<file path="src/rtl/ic_data_ecc_pkg.sv">
// Shared definitions for the I-cache data RAM SECDED code: widths, H-matrix
// columns, check-bit inversion mask, error classes and the encoder function.
package ic_data_ecc_pkg;

    localparam int DATA_W = 32;
    localparam int ADDR_W = 11;
    localparam int ECC_W  = 8;

    // Check bits are stored inverted under this mask.
    // It sits outside the span of the address columns (bit 7 set).
    // As a result, all-zero and all-one RAM words never decode as clean.
    localparam logic [ECC_W-1:0] ECC_INV_MASK = 8'h81;

    // Data columns are distinct weight-3 vectors, so a single data error is
    // always odd and a double data error always even.
    // Exactly one column has bit 7 set, which keeps the all-ones word uncorrectable.
    localparam logic [ECC_W-1:0] DATA_COLS [DATA_W] = '{
        8'h07, 8'h0B, 8'h0D, 8'h0E, 8'h13, 8'h15, 8'h16, 8'h19,
        8'h1A, 8'h1C, 8'h23, 8'h25, 8'h26, 8'h29, 8'h2A, 8'h2C,
        8'h31, 8'h32, 8'h34, 8'h38, 8'h43, 8'h45, 8'h46, 8'h49,
        8'h4A, 8'h4C, 8'h51, 8'h52, 8'h54, 8'h58, 8'h61, 8'h83
    };

    // Address columns are distinct weight-2 vectors confined to bits 0..6.
    // A single wrong address bit therefore yields a recognisable even syndrome.
    localparam logic [ECC_W-1:0] ADDR_COLS [ADDR_W] = '{
        8'h03, 8'h05, 8'h06, 8'h09, 8'h0A, 8'h0C, 8'h11, 8'h12,
        8'h14, 8'h18, 8'h21
    };

    typedef enum logic [2:0] {
        ECC_OK,
        ECC_SB_DATA,
        ECC_SB_CHK,
        ECC_ADDR,
        ECC_DB
    } ecc_class_t;

    // Check bits for a data word stored at a given address.
    // This is the same function the write-side encoder uses.
    function automatic logic [ECC_W-1:0] ic_data_ecc_enc(
        input logic [DATA_W-1:0] data,
        input logic [ADDR_W-1:0] addr
    );
        logic [ECC_W-1:0] ecc;
        ecc = ECC_INV_MASK;
        for (int i = 0; i < DATA_W; i++) begin
            if (data[i]) ecc = ecc ^ DATA_COLS[i];
        end
        for (int j = 0; j < ADDR_W; j++) begin
            if (addr[j]) ecc = ecc ^ ADDR_COLS[j];
        end
        return ecc;
    endfunction

endpackage

</file>
<file path="src/rtl/ic_data_ecc_syndrome.sv">
// Combinational SECDED decode: syndrome, error class and corrected data.
module ic_data_ecc_syndrome
    import ic_data_ecc_pkg::*;
(
    input  logic              ecc_en,
    input  logic [DATA_W-1:0] data_in,
    input  logic [ADDR_W-1:0] addr_in,
    input  logic [ECC_W-1:0]  ecc_in,
    output logic [ECC_W-1:0]  syndrome,
    output logic [DATA_W-1:0] data_out,
    output logic              sb_err,
    output logic              db_err,
    output logic              addr_err
);

    ecc_class_t        ecc_class;
    logic [DATA_W-1:0] flip_mask;
    logic              addr_hit;

    // Form the syndrome and sort it into exactly one error class.
    always_comb begin
        syndrome  = ic_data_ecc_enc(data_in, addr_in) ^ ecc_in;
        flip_mask = '0;
        addr_hit  = 1'b0;
        for (int i = 0; i < DATA_W; i++) begin
            if (syndrome == DATA_COLS[i]) flip_mask[i] = 1'b1;
        end
        for (int j = 0; j < ADDR_W; j++) begin
            if (syndrome == ADDR_COLS[j]) addr_hit = 1'b1;
        end
        if (syndrome == '0) begin
            ecc_class = ECC_OK;
        end else if (|flip_mask) begin
            ecc_class = ECC_SB_DATA;
        end else if ($onehot(syndrome)) begin
            ecc_class = ECC_SB_CHK;
        end else if (addr_hit || (^syndrome)) begin
            ecc_class = ECC_ADDR;
        end else begin
            ecc_class = ECC_DB;
        end
    end

    // Flip the failing data bit only for a correctable data error; bypass all when disabled.
    always_comb begin
        data_out = data_in;
        sb_err   = 1'b0;
        db_err   = 1'b0;
        addr_err = 1'b0;
        if (ecc_en) begin
            if (ecc_class == ECC_SB_DATA) data_out = data_in ^ flip_mask;
            sb_err   = (ecc_class == ECC_SB_DATA) || (ecc_class == ECC_SB_CHK);
            db_err   = (ecc_class == ECC_DB);
            addr_err = (ecc_class == ECC_ADDR);
        end
    end

endmodule

</file>
<file path="config.mk">
export PLATFORM = asap7
export DESIGN_NAME = ic_data_ecc_syndrome
export DESIGN_NICKNAME = d
export VERILOG_FILES = /design/src/rtl/ic_data_ecc_pkg.sv /design/src/rtl/ic_data_ecc_syndrome.sv
export SDC_FILE = /design/constraint.sdc
export NUM_CORES = 1
export LEC_CHECK = 0
export ABC_AREA = 1
export BUFFER_PORTS_ARGS = -buffer_cell BUFx2_ASAP7_75t_R
export CORE_MARGIN = 1.5
export CORE_UTILIZATION = 60
export CORNER = BC
export DETAILED_ROUTE_END_ITERATION = 12
export PLACE_DENSITY = 0.88
export SYNTH_ARGS = -nofsm -noshare
export SYNTH_HDL_FRONTEND = slang
export SYNTH_SLANG_ARGS = --single-unit
</file>
<file path="constraint.sdc">
# times in ps, capacitances in fF
create_clock -name vclk -period 760
set_input_delay 76 -clock vclk [all_inputs]
set_output_delay 76 -clock vclk [all_outputs]
set_load 2 [all_outputs]
</file>
==> results of run 1 <==
[how the worst max path moves through the flow]
| stage | startpoint | cells past startpoint | slack, ps | end |
|---|---|---|---|---|
| after floorplan | data_in[14] | 15 | 261 | db_err |
| after global placement | data_in[20] | 17 | 215 | addr_err |
| after detailed placement | data_in[20] | 17 | 208 | addr_err |
| after CTS | data_in[20] | 17 | 208 | addr_err |
| after global routing | data_in[10] | 19 | 189 | addr_err |
| final | data_in[20] | 17 | 206 | addr_err |
[worst max-delay path, stage by stage]
cell and delay, ps:
BUFx2 16, XOR2x2 33, XOR2x1 20, XOR2x1 19, XOR2x1 20, XOR2x2 39, FAx1 71, INVx1 28
OAI21x1 22, NAND3x1 22, AOI21x1 16, OAI21x1 18, NAND2x1 9, XOR2x2 22, OAI21x1 11, NOR3x1 12
BUFx2 20
[cell usage in the layout (no fill, tap or decap), drive strengths merged]
master and instances:
INV 31, AO21 1, OA21 1, FA 1, AOI21 20, XNOR2 36
OR4 1, NAND3 11, OAI21 24, XOR2 113, NAND2 83, AOI211 1
NOR2 67, AND3 15, AND2 2, NOR3 4, BUF 95
[per-stage QoR]
step	setup slack, ps	total power, mW
floorplan	261	0.473
global route	189	0.566
global placement	215	0.538
CTS	208	0.545
finish	206	0.544
detailed placement	208	0.544
[cell families (layout without fill, tap and decap cells)]
family | count (synthesis) | after routing | synth area share [%]
and+or+nand+nor | 183 | 183 | 37.4
xor gates and xnor gates | 149 | 149 | 47.4
AOI/OAI and AO/OA | 47 | 47 | 10.7
buffers and inverters | 37 | 126 | 4.13
adders and majority gates | 1 | 1 | 0.399
[layout make-up]
type                            count  area, sq um
Tap cell                           66         1.92
Inverter                           31         1.44
Multi-Input combinational cell    380         49.1
Fill cell                         432         22.4
Timing Repair Buffer               95         6.93
[metal layers]
layer	GRT usage (%)	vias to the layer above	wire, um
M7	0	-	0
M6	0	0	0
M5	2.11	0	56
M4	2.77	54	141
M3	20.8	259	587
M2	19.9	1950	380
M1	-	1433	-
[power groups by stage]
stage	registers, mW	clock network (mW)	logic, mW
floorplan	0	0	0.473
finish	0	0	0.544
global route	0	0	0.566
detailed placement	0	0	0.544
CTS	0	0	0.545
global placement	0	0	0.538
==> flow_summary.ini, run 1 <==
[finish]
regArea_sq_um = 0
nClkBuffers = 0
post-route-util_pct = 72.6
fin_nets = 561
area_growth_pct = 16.0
seq_cells = 0
design_area_sq_um = 59.4
drive_gt1_share_pct = 51.6
n_antenna_cell = 0
fin_cells = 572

[timing]
drv_slew = 0
relSlewSlack_pct = 74.2
hold_slack_ps = 197
fmax_mhz = 1800
rsz0062_at_grt = no
finalCritPeriodShare_pct = 72.9
hold_violations = 0
tns_ps = 0
finalSetupViolCount = 0
layout_min_cycle_time_ps = 554
worst_pin_slew_ps = 82.6

[drt]
drt_iter0_markers = 33
wirelength_um = 1170
first_pass_iters = 4
vias = 3696
wl_per_cell_um = 2.04
final_antenna_net_count = 0
drcViolationCount = 0
avgViaCountPerCell = 6.46

[setup_path]
crit_type = input port to output pin
required_ps = 684
endpoint_kind = output pin
start_kind = input port
path_max_fanout = 5
critPathArrivalTime_ps = 478

[status]
status = finished, final reports clean

[logic_synthesis]
synth_fp_nets = 470
syn-cell-area_sq_um = 51.2
synth_top_area_share_pct = 29.1
yosysWarnings = 1
avgSynthCellArea_sq_um = 0.123
ys_top_cells_by_count = XOR2x2, NAND2x1, NOR2x1
yosysTopAreaCell = XOR2x2
synth.distinct_cells = 28
yosysSeqAreaShare_pct = 0
yosysMostFrequentCell = XOR2x2
syn_inst = 417
synth_area_leaders = XOR2x2, NAND2x1, XNOR2x2, NOR2x1, XOR2x1

[power]
ir_drop_uv = 3440
power.internal_uw = 205
switching_power_uw = 338
p_seq_share_pct = 0
power.leakage_nw = 44.2
clock_power_share_pct = 0
cellPowerDensity_nw_per_um2 = 9160
p_sw_share_pct = 62.2
comb_power_share_pct = 100.0

[flow_run]
drv_cap = 0

[place]
hpwlAfterDp_um = 1090
dp_cells = 572
io_buffers = 95
dpl-instance-area_sq_um = 59.4
gp_congestion = 0.596

[floorplan]
dieArea_sq_um = 150
die_h_um = 12.2
rows = 33
initial_utilization_pct = 62.6
fp.dieW_um = 12.2
core_sq_um = 81.8
ios = 95

[global_route]
grt_pass1_vias = 3713
grt_max_degree = 19
grt_first_pass_wirelength_um = 1860
grt_overflow = 0
track_usage_pct = 9.52

[hold_path]
hold_class = input port to output pin
hp-start = data_in[18]
worstHoldPathCells = 3
hold-path-endpoint = data_out[18]

[clock_tree]
cts_setup_buffers = 0
postCtsResizedCells = 0
postCtsHoldBufs = 0
Note: power is estimated with default switching activity, not from simulation.
==> run 2: changes to the inputs <==
--- a/config.mk
+++ b/config.mk
@@ -8,10 +8,10 @@
 export ABC_AREA = 1
 export BUFFER_PORTS_ARGS = -buffer_cell BUFx2_ASAP7_75t_R
 export CORE_MARGIN = 1.5
-export CORE_UTILIZATION = 60
+export CORE_UTILIZATION = 58
 export CORNER = BC
 export DETAILED_ROUTE_END_ITERATION = 12
-export PLACE_DENSITY = 0.88
+export PLACE_DENSITY = 0.86
 export SYNTH_ARGS = -nofsm -noshare
 export SYNTH_HDL_FRONTEND = slang
 export SYNTH_SLANG_ARGS = --single-unit
==> constraint.sdc (replaced) <==
# times in ps, capacitances in fF
create_clock -name vclk -period 520
set_input_delay 52 -clock vclk [all_inputs]
set_output_delay 52 -clock vclk [all_outputs]
set_load 2 [all_outputs]
==> flow_summary.ini, run 2 (synthesis results as in run 1) <==
[setup_path]
cp.buffers_inverters = 3
cp_cell_sequence = BUFx2 > XOR2x2 > XOR2x1 > XOR2x1 > XOR2x1 > XOR2x2 > FAx1 > INVx1 > OAI21x1 > NAND3x1 > AOI21x1 > OAI21x1 > NAND2x1 > XOR2x2 > OAI21x1 > NOR3x1 > BUFx2
start_kind = input port
critPathArrivalTime_ps = 417
required_ps = 468
critical-path-top-delay-family = XOR/XNOR gates
path_max_fanout = 5
critPathSlowestCell = FAx1
slowest_delay_ps = 44
endpoint_kind = output pin
crit_type = input port to output pin

[timing]
worst_pin_slew_ps = 82.3
fmax_mhz = 2130
layout_min_cycle_time_ps = 469
finalSetupViolCount = 0
drv_slew = 0
relSlewSlack_pct = 74.3
tns_ps = 0
finalCritPeriodShare_pct = 90.2
hold_violations = 0
rsz0062_at_grt = no

[drt]
drcViolationCount = 0
avgViaCountPerCell = 6.39
wirelength_um = 1160
wl_per_cell_um = 2.01
first_pass_iters = 4
final_antenna_net_count = 0
drt_iter0_markers = 59
vias = 3676

[clock_tree]
postCtsHoldBufs = 0
postCtsResizedCells = 0
cts_setup_buffers = 0

[finish]
nClkBuffers = 0
seq_cells = 0
fin_nets = 562
drive_gt1_share_pct = 51.7
post-route-util_pct = 69.4
n_antenna_cell = 0
area_growth_pct = 16.3
final_common_cell = BUFx2
regArea_sq_um = 0
layout_common_cells = BUFx2, XOR2x2, NAND2x1, NOR2x1, XNOR2x2

[floorplan]
rows = 34
core_sq_um = 85.8
die_h_um = 12.4
dieArea_sq_um = 154
fp.dieW_um = 12.4
initial_utilization_pct = 59.7
ios = 95

[hold_path]
hold-path-endpoint = data_out[11]
hp-start = data_in[11]
worstHoldPathCells = 3
hold_class = input port to output pin

[flow_run]
drv_cap = 0

[status]
status = finished, final reports clean

[power]
clock_power_share_pct = 0
p_sw_share_pct = 61.8
switching_power_uw = 498
cellPowerDensity_nw_per_um2 = 13600
comb_power_share_pct = 100.0
ir_drop_uv = 5370
power.leakage_nw = 44.3
power.internal_uw = 308
p_seq_share_pct = 0
totalPowerFinal_uw = 806

[place]
hpwlAfterDp_um = 1090
io_buffers = 95
gp_congestion = 0.590

[global_route]
grt_pass1_vias = 3705
grt_overflow = 0
track_usage_pct = 9.27
grt_first_pass_wirelength_um = 1840
grt_max_degree = 19
-- run 2: cell types whose count changed in the layout (fill, tap and decap cells not counted) --
cell / delta
BUFx3: +1
-- run 2: stage by stage --
stage	setup slack, ps	area [sq um]	std cells	hold slack [ps]
global placement	58.2	59.5	575	149
finish	51.0	59.5	575	149
floorplan	68.7	51.2	417	121
CTS	51.8	59.5	575	150
detailed placement	51.8	59.5	575	150
global route	36.6	59.5	575	151
-- run 2: how the worst max path moves through the flow --
stage	start	slack, ps	cells after the start	to
after detailed placement	data_in[20]	52	17	addr_err
after floorplan	data_in[14]	69	15	db_err
final	data_in[20]	51	17	addr_err
after global routing	data_in[20]	37	17	addr_err
after global placement	data_in[20]	58	17	addr_err
after CTS	data_in[20]	52	17	addr_err
-- run 2: tightest hold or removal path: stages --
cell,delay [ps]
BUFx2,14
XNOR2x2,17
BUFx2,14
-- run 2: final cells by class --
cell class                      instances  area (sq um)
Timing Repair Buffer                   96          7.01
Fill cell                             463          26.3
Multi-Input combinational cell        380          49.1
Inverter                               31          1.44
Tap cell                               68          1.98
-- run 2: power by group through the flow --
| stage | Sequential (mW) | Combinational (mW) | Clock, mW |
|---|---|---|---|
| floorplan | 0 | 0.692 | 0 |
| global route | 0 | 0.841 | 0 |
| CTS | 0 | 0.808 | 0 |
| global placement | 0 | 0.798 | 0 |
| detailed placement | 0 | 0.808 | 0 |
| finish | 0 | 0.806 | 0 |
-- run 2: per-layer routing --
| metal | part of all wire, % | wire length (um) | track usage [%] |
|---|---|---|---|
| M7 | 0 | 0 | 0 |
| M4 | 12 | 137 | 2.41 |
| M2 | 32 | 365 | 19.5 |
| M3 | 52 | 598 | 20.8 |
| M5 | 4.6 | 53 | 1.70 |
| M6 | 0 | 0 | 0 |
==> run 3: changes to the inputs <==
--- a/config.mk
+++ b/config.mk
@@ -8,10 +8,10 @@
 export ABC_AREA = 1
 export BUFFER_PORTS_ARGS = -buffer_cell BUFx2_ASAP7_75t_R
 export CORE_MARGIN = 1.5
-export CORE_UTILIZATION = 58
+export CORE_UTILIZATION = 40
 export CORNER = BC
 export DETAILED_ROUTE_END_ITERATION = 12
-export PLACE_DENSITY = 0.86
+export RECOVER_POWER = 25
 export SYNTH_ARGS = -nofsm -noshare
 export SYNTH_HDL_FRONTEND = slang
 export SYNTH_SLANG_ARGS = --single-unit
==> flow_summary.ini, run 3 (synthesis results as in run 1) <==
[setup_path]
crit_type = input port to output pin
path_max_fanout = 5
required_ps = 468
critPathArrivalTime_ps = 422
endpoint_kind = output pin
start_kind = input port

[clock_tree]
postCtsHoldBufs = 0
postCtsResizedCells = 0
cts_setup_buffers = 0

[power]
cellPowerDensity_nw_per_um2 = 13400
totalPowerFinal_uw = 802
power.leakage_nw = 44.3
ir_drop_uv = 10100

[finish]
seq_cells = 0
fin_cells = 589
nClkBuffers = 0
design_area_sq_um = 59.9
n_antenna_cell = 0
final_common_cell = BUFx2
layout_common_cells = BUFx2, XOR2x2, NAND2x1, NOR2x1, XNOR2x2
fillers = 676
drive_gt1_share_pct = 51.5
area_growth_pct = 17.0
regArea_sq_um = 0
fin_nets = 562

[floorplan]
core_sq_um = 125
dieArea_sq_um = 205
ios = 95
die_h_um = 14.3
rows = 41
fp.dieW_um = 14.3
initial_utilization_pct = 41.0

[timing]
hold_violations = 0
hold_slack_ps = 149
drv_slew = 0
worst_pin_slew_ps = 80.5
relSlewSlack_pct = 74.8
tns_ps = 0
finalSetupViolCount = 0
layout_min_cycle_time_ps = 474
fmax_mhz = 2110
rsz0062_at_grt = no
finalCritPeriodShare_pct = 91.1

[global_route]
grt_pass1_vias = 3491
grt_overflow = 0
track_usage_pct = 7.05
grt_max_degree = 19
grt_first_pass_wirelength_um = 1890

[drt]
wl_m2_um = 497
wirelength_um = 1220
wl_per_cell_um = 2.06
vias = 3564
first_pass_iters = 2
final_antenna_net_count = 0
wl_m4_um = 83
wl_m3_um = 591
avgViaCountPerCell = 6.05
drcViolationCount = 0
drt_iter0_markers = 48

[place]
gp_congestion = 0.551
io_buffers = 95
dp_cells = 589
hpwlAfterDp_um = 1130
dpl-instance-area_sq_um = 59.9

[hold_path]
hold_class = input port to output pin

[flow_run]
drv_cap = 0

[status]
status = finished, final reports clean
run 3: cell count changes in the layout (fill, tap and decap cells not counted):
cell and delta:
INVx4 -1, INVx1 +1
run 3: path summary, 6_finish.rpt:
check | startpoint | endpoint | slack (ps) | depth (start not counted)
setup / recovery | data_in[20] | addr_err | 46 | 17
hold / removal | data_in[18] | data_out[18] | 149 | 3
run 3: final cells by class:
cell class	instances	area [sq um]	area share [%]
Timing Repair Buffer	96	7.01	11.7
Inverter	31	1.40	2.34
Tap cell	82	2.39	3.99
Multi-Input combinational cell	380	49.1	82.0
run 3: per-stage QoR:
step                setup WS, ps  utilization, %
floorplan                   68.7               -
global placement            46.4            48.0
detailed placement          45.2            48.0
CTS                         44.1            48.0
global route                33.0            47.9
finish                      46.2            47.9
run 3: per-layer routing:
layer,vias up,part of all wire (%),track usage [%]
M3,153,49,14.6
M4,43,6.8,1.73
M1,1436,-,-
M5,0,3.5,1.36
M7,-,0,0
M2,1932,41,16.2
M6,0,0,0
run 3: critical path, stage by stage:
cell and delay [ps]:
BUFx2 16, XOR2x2 34, XOR2x1 21, XOR2x1 20, XOR2x1 20, XOR2x2 39, FAx1 48, INVx1 22
OAI21x1 20, NAND3x1 21, AOI21x1 16, OAI21x1 17, NAND2x1 9, XOR2x2 22, OAI21x1 11, NOR3x1 12
BUFx2 19
run 3: power by group:
part           total [mW]  internal, mW  switching (mW)
Combinational       0.802         0.308           0.494
Clock                   0             0               0
Sequential              0             0               0
Total               0.802         0.308           0.494
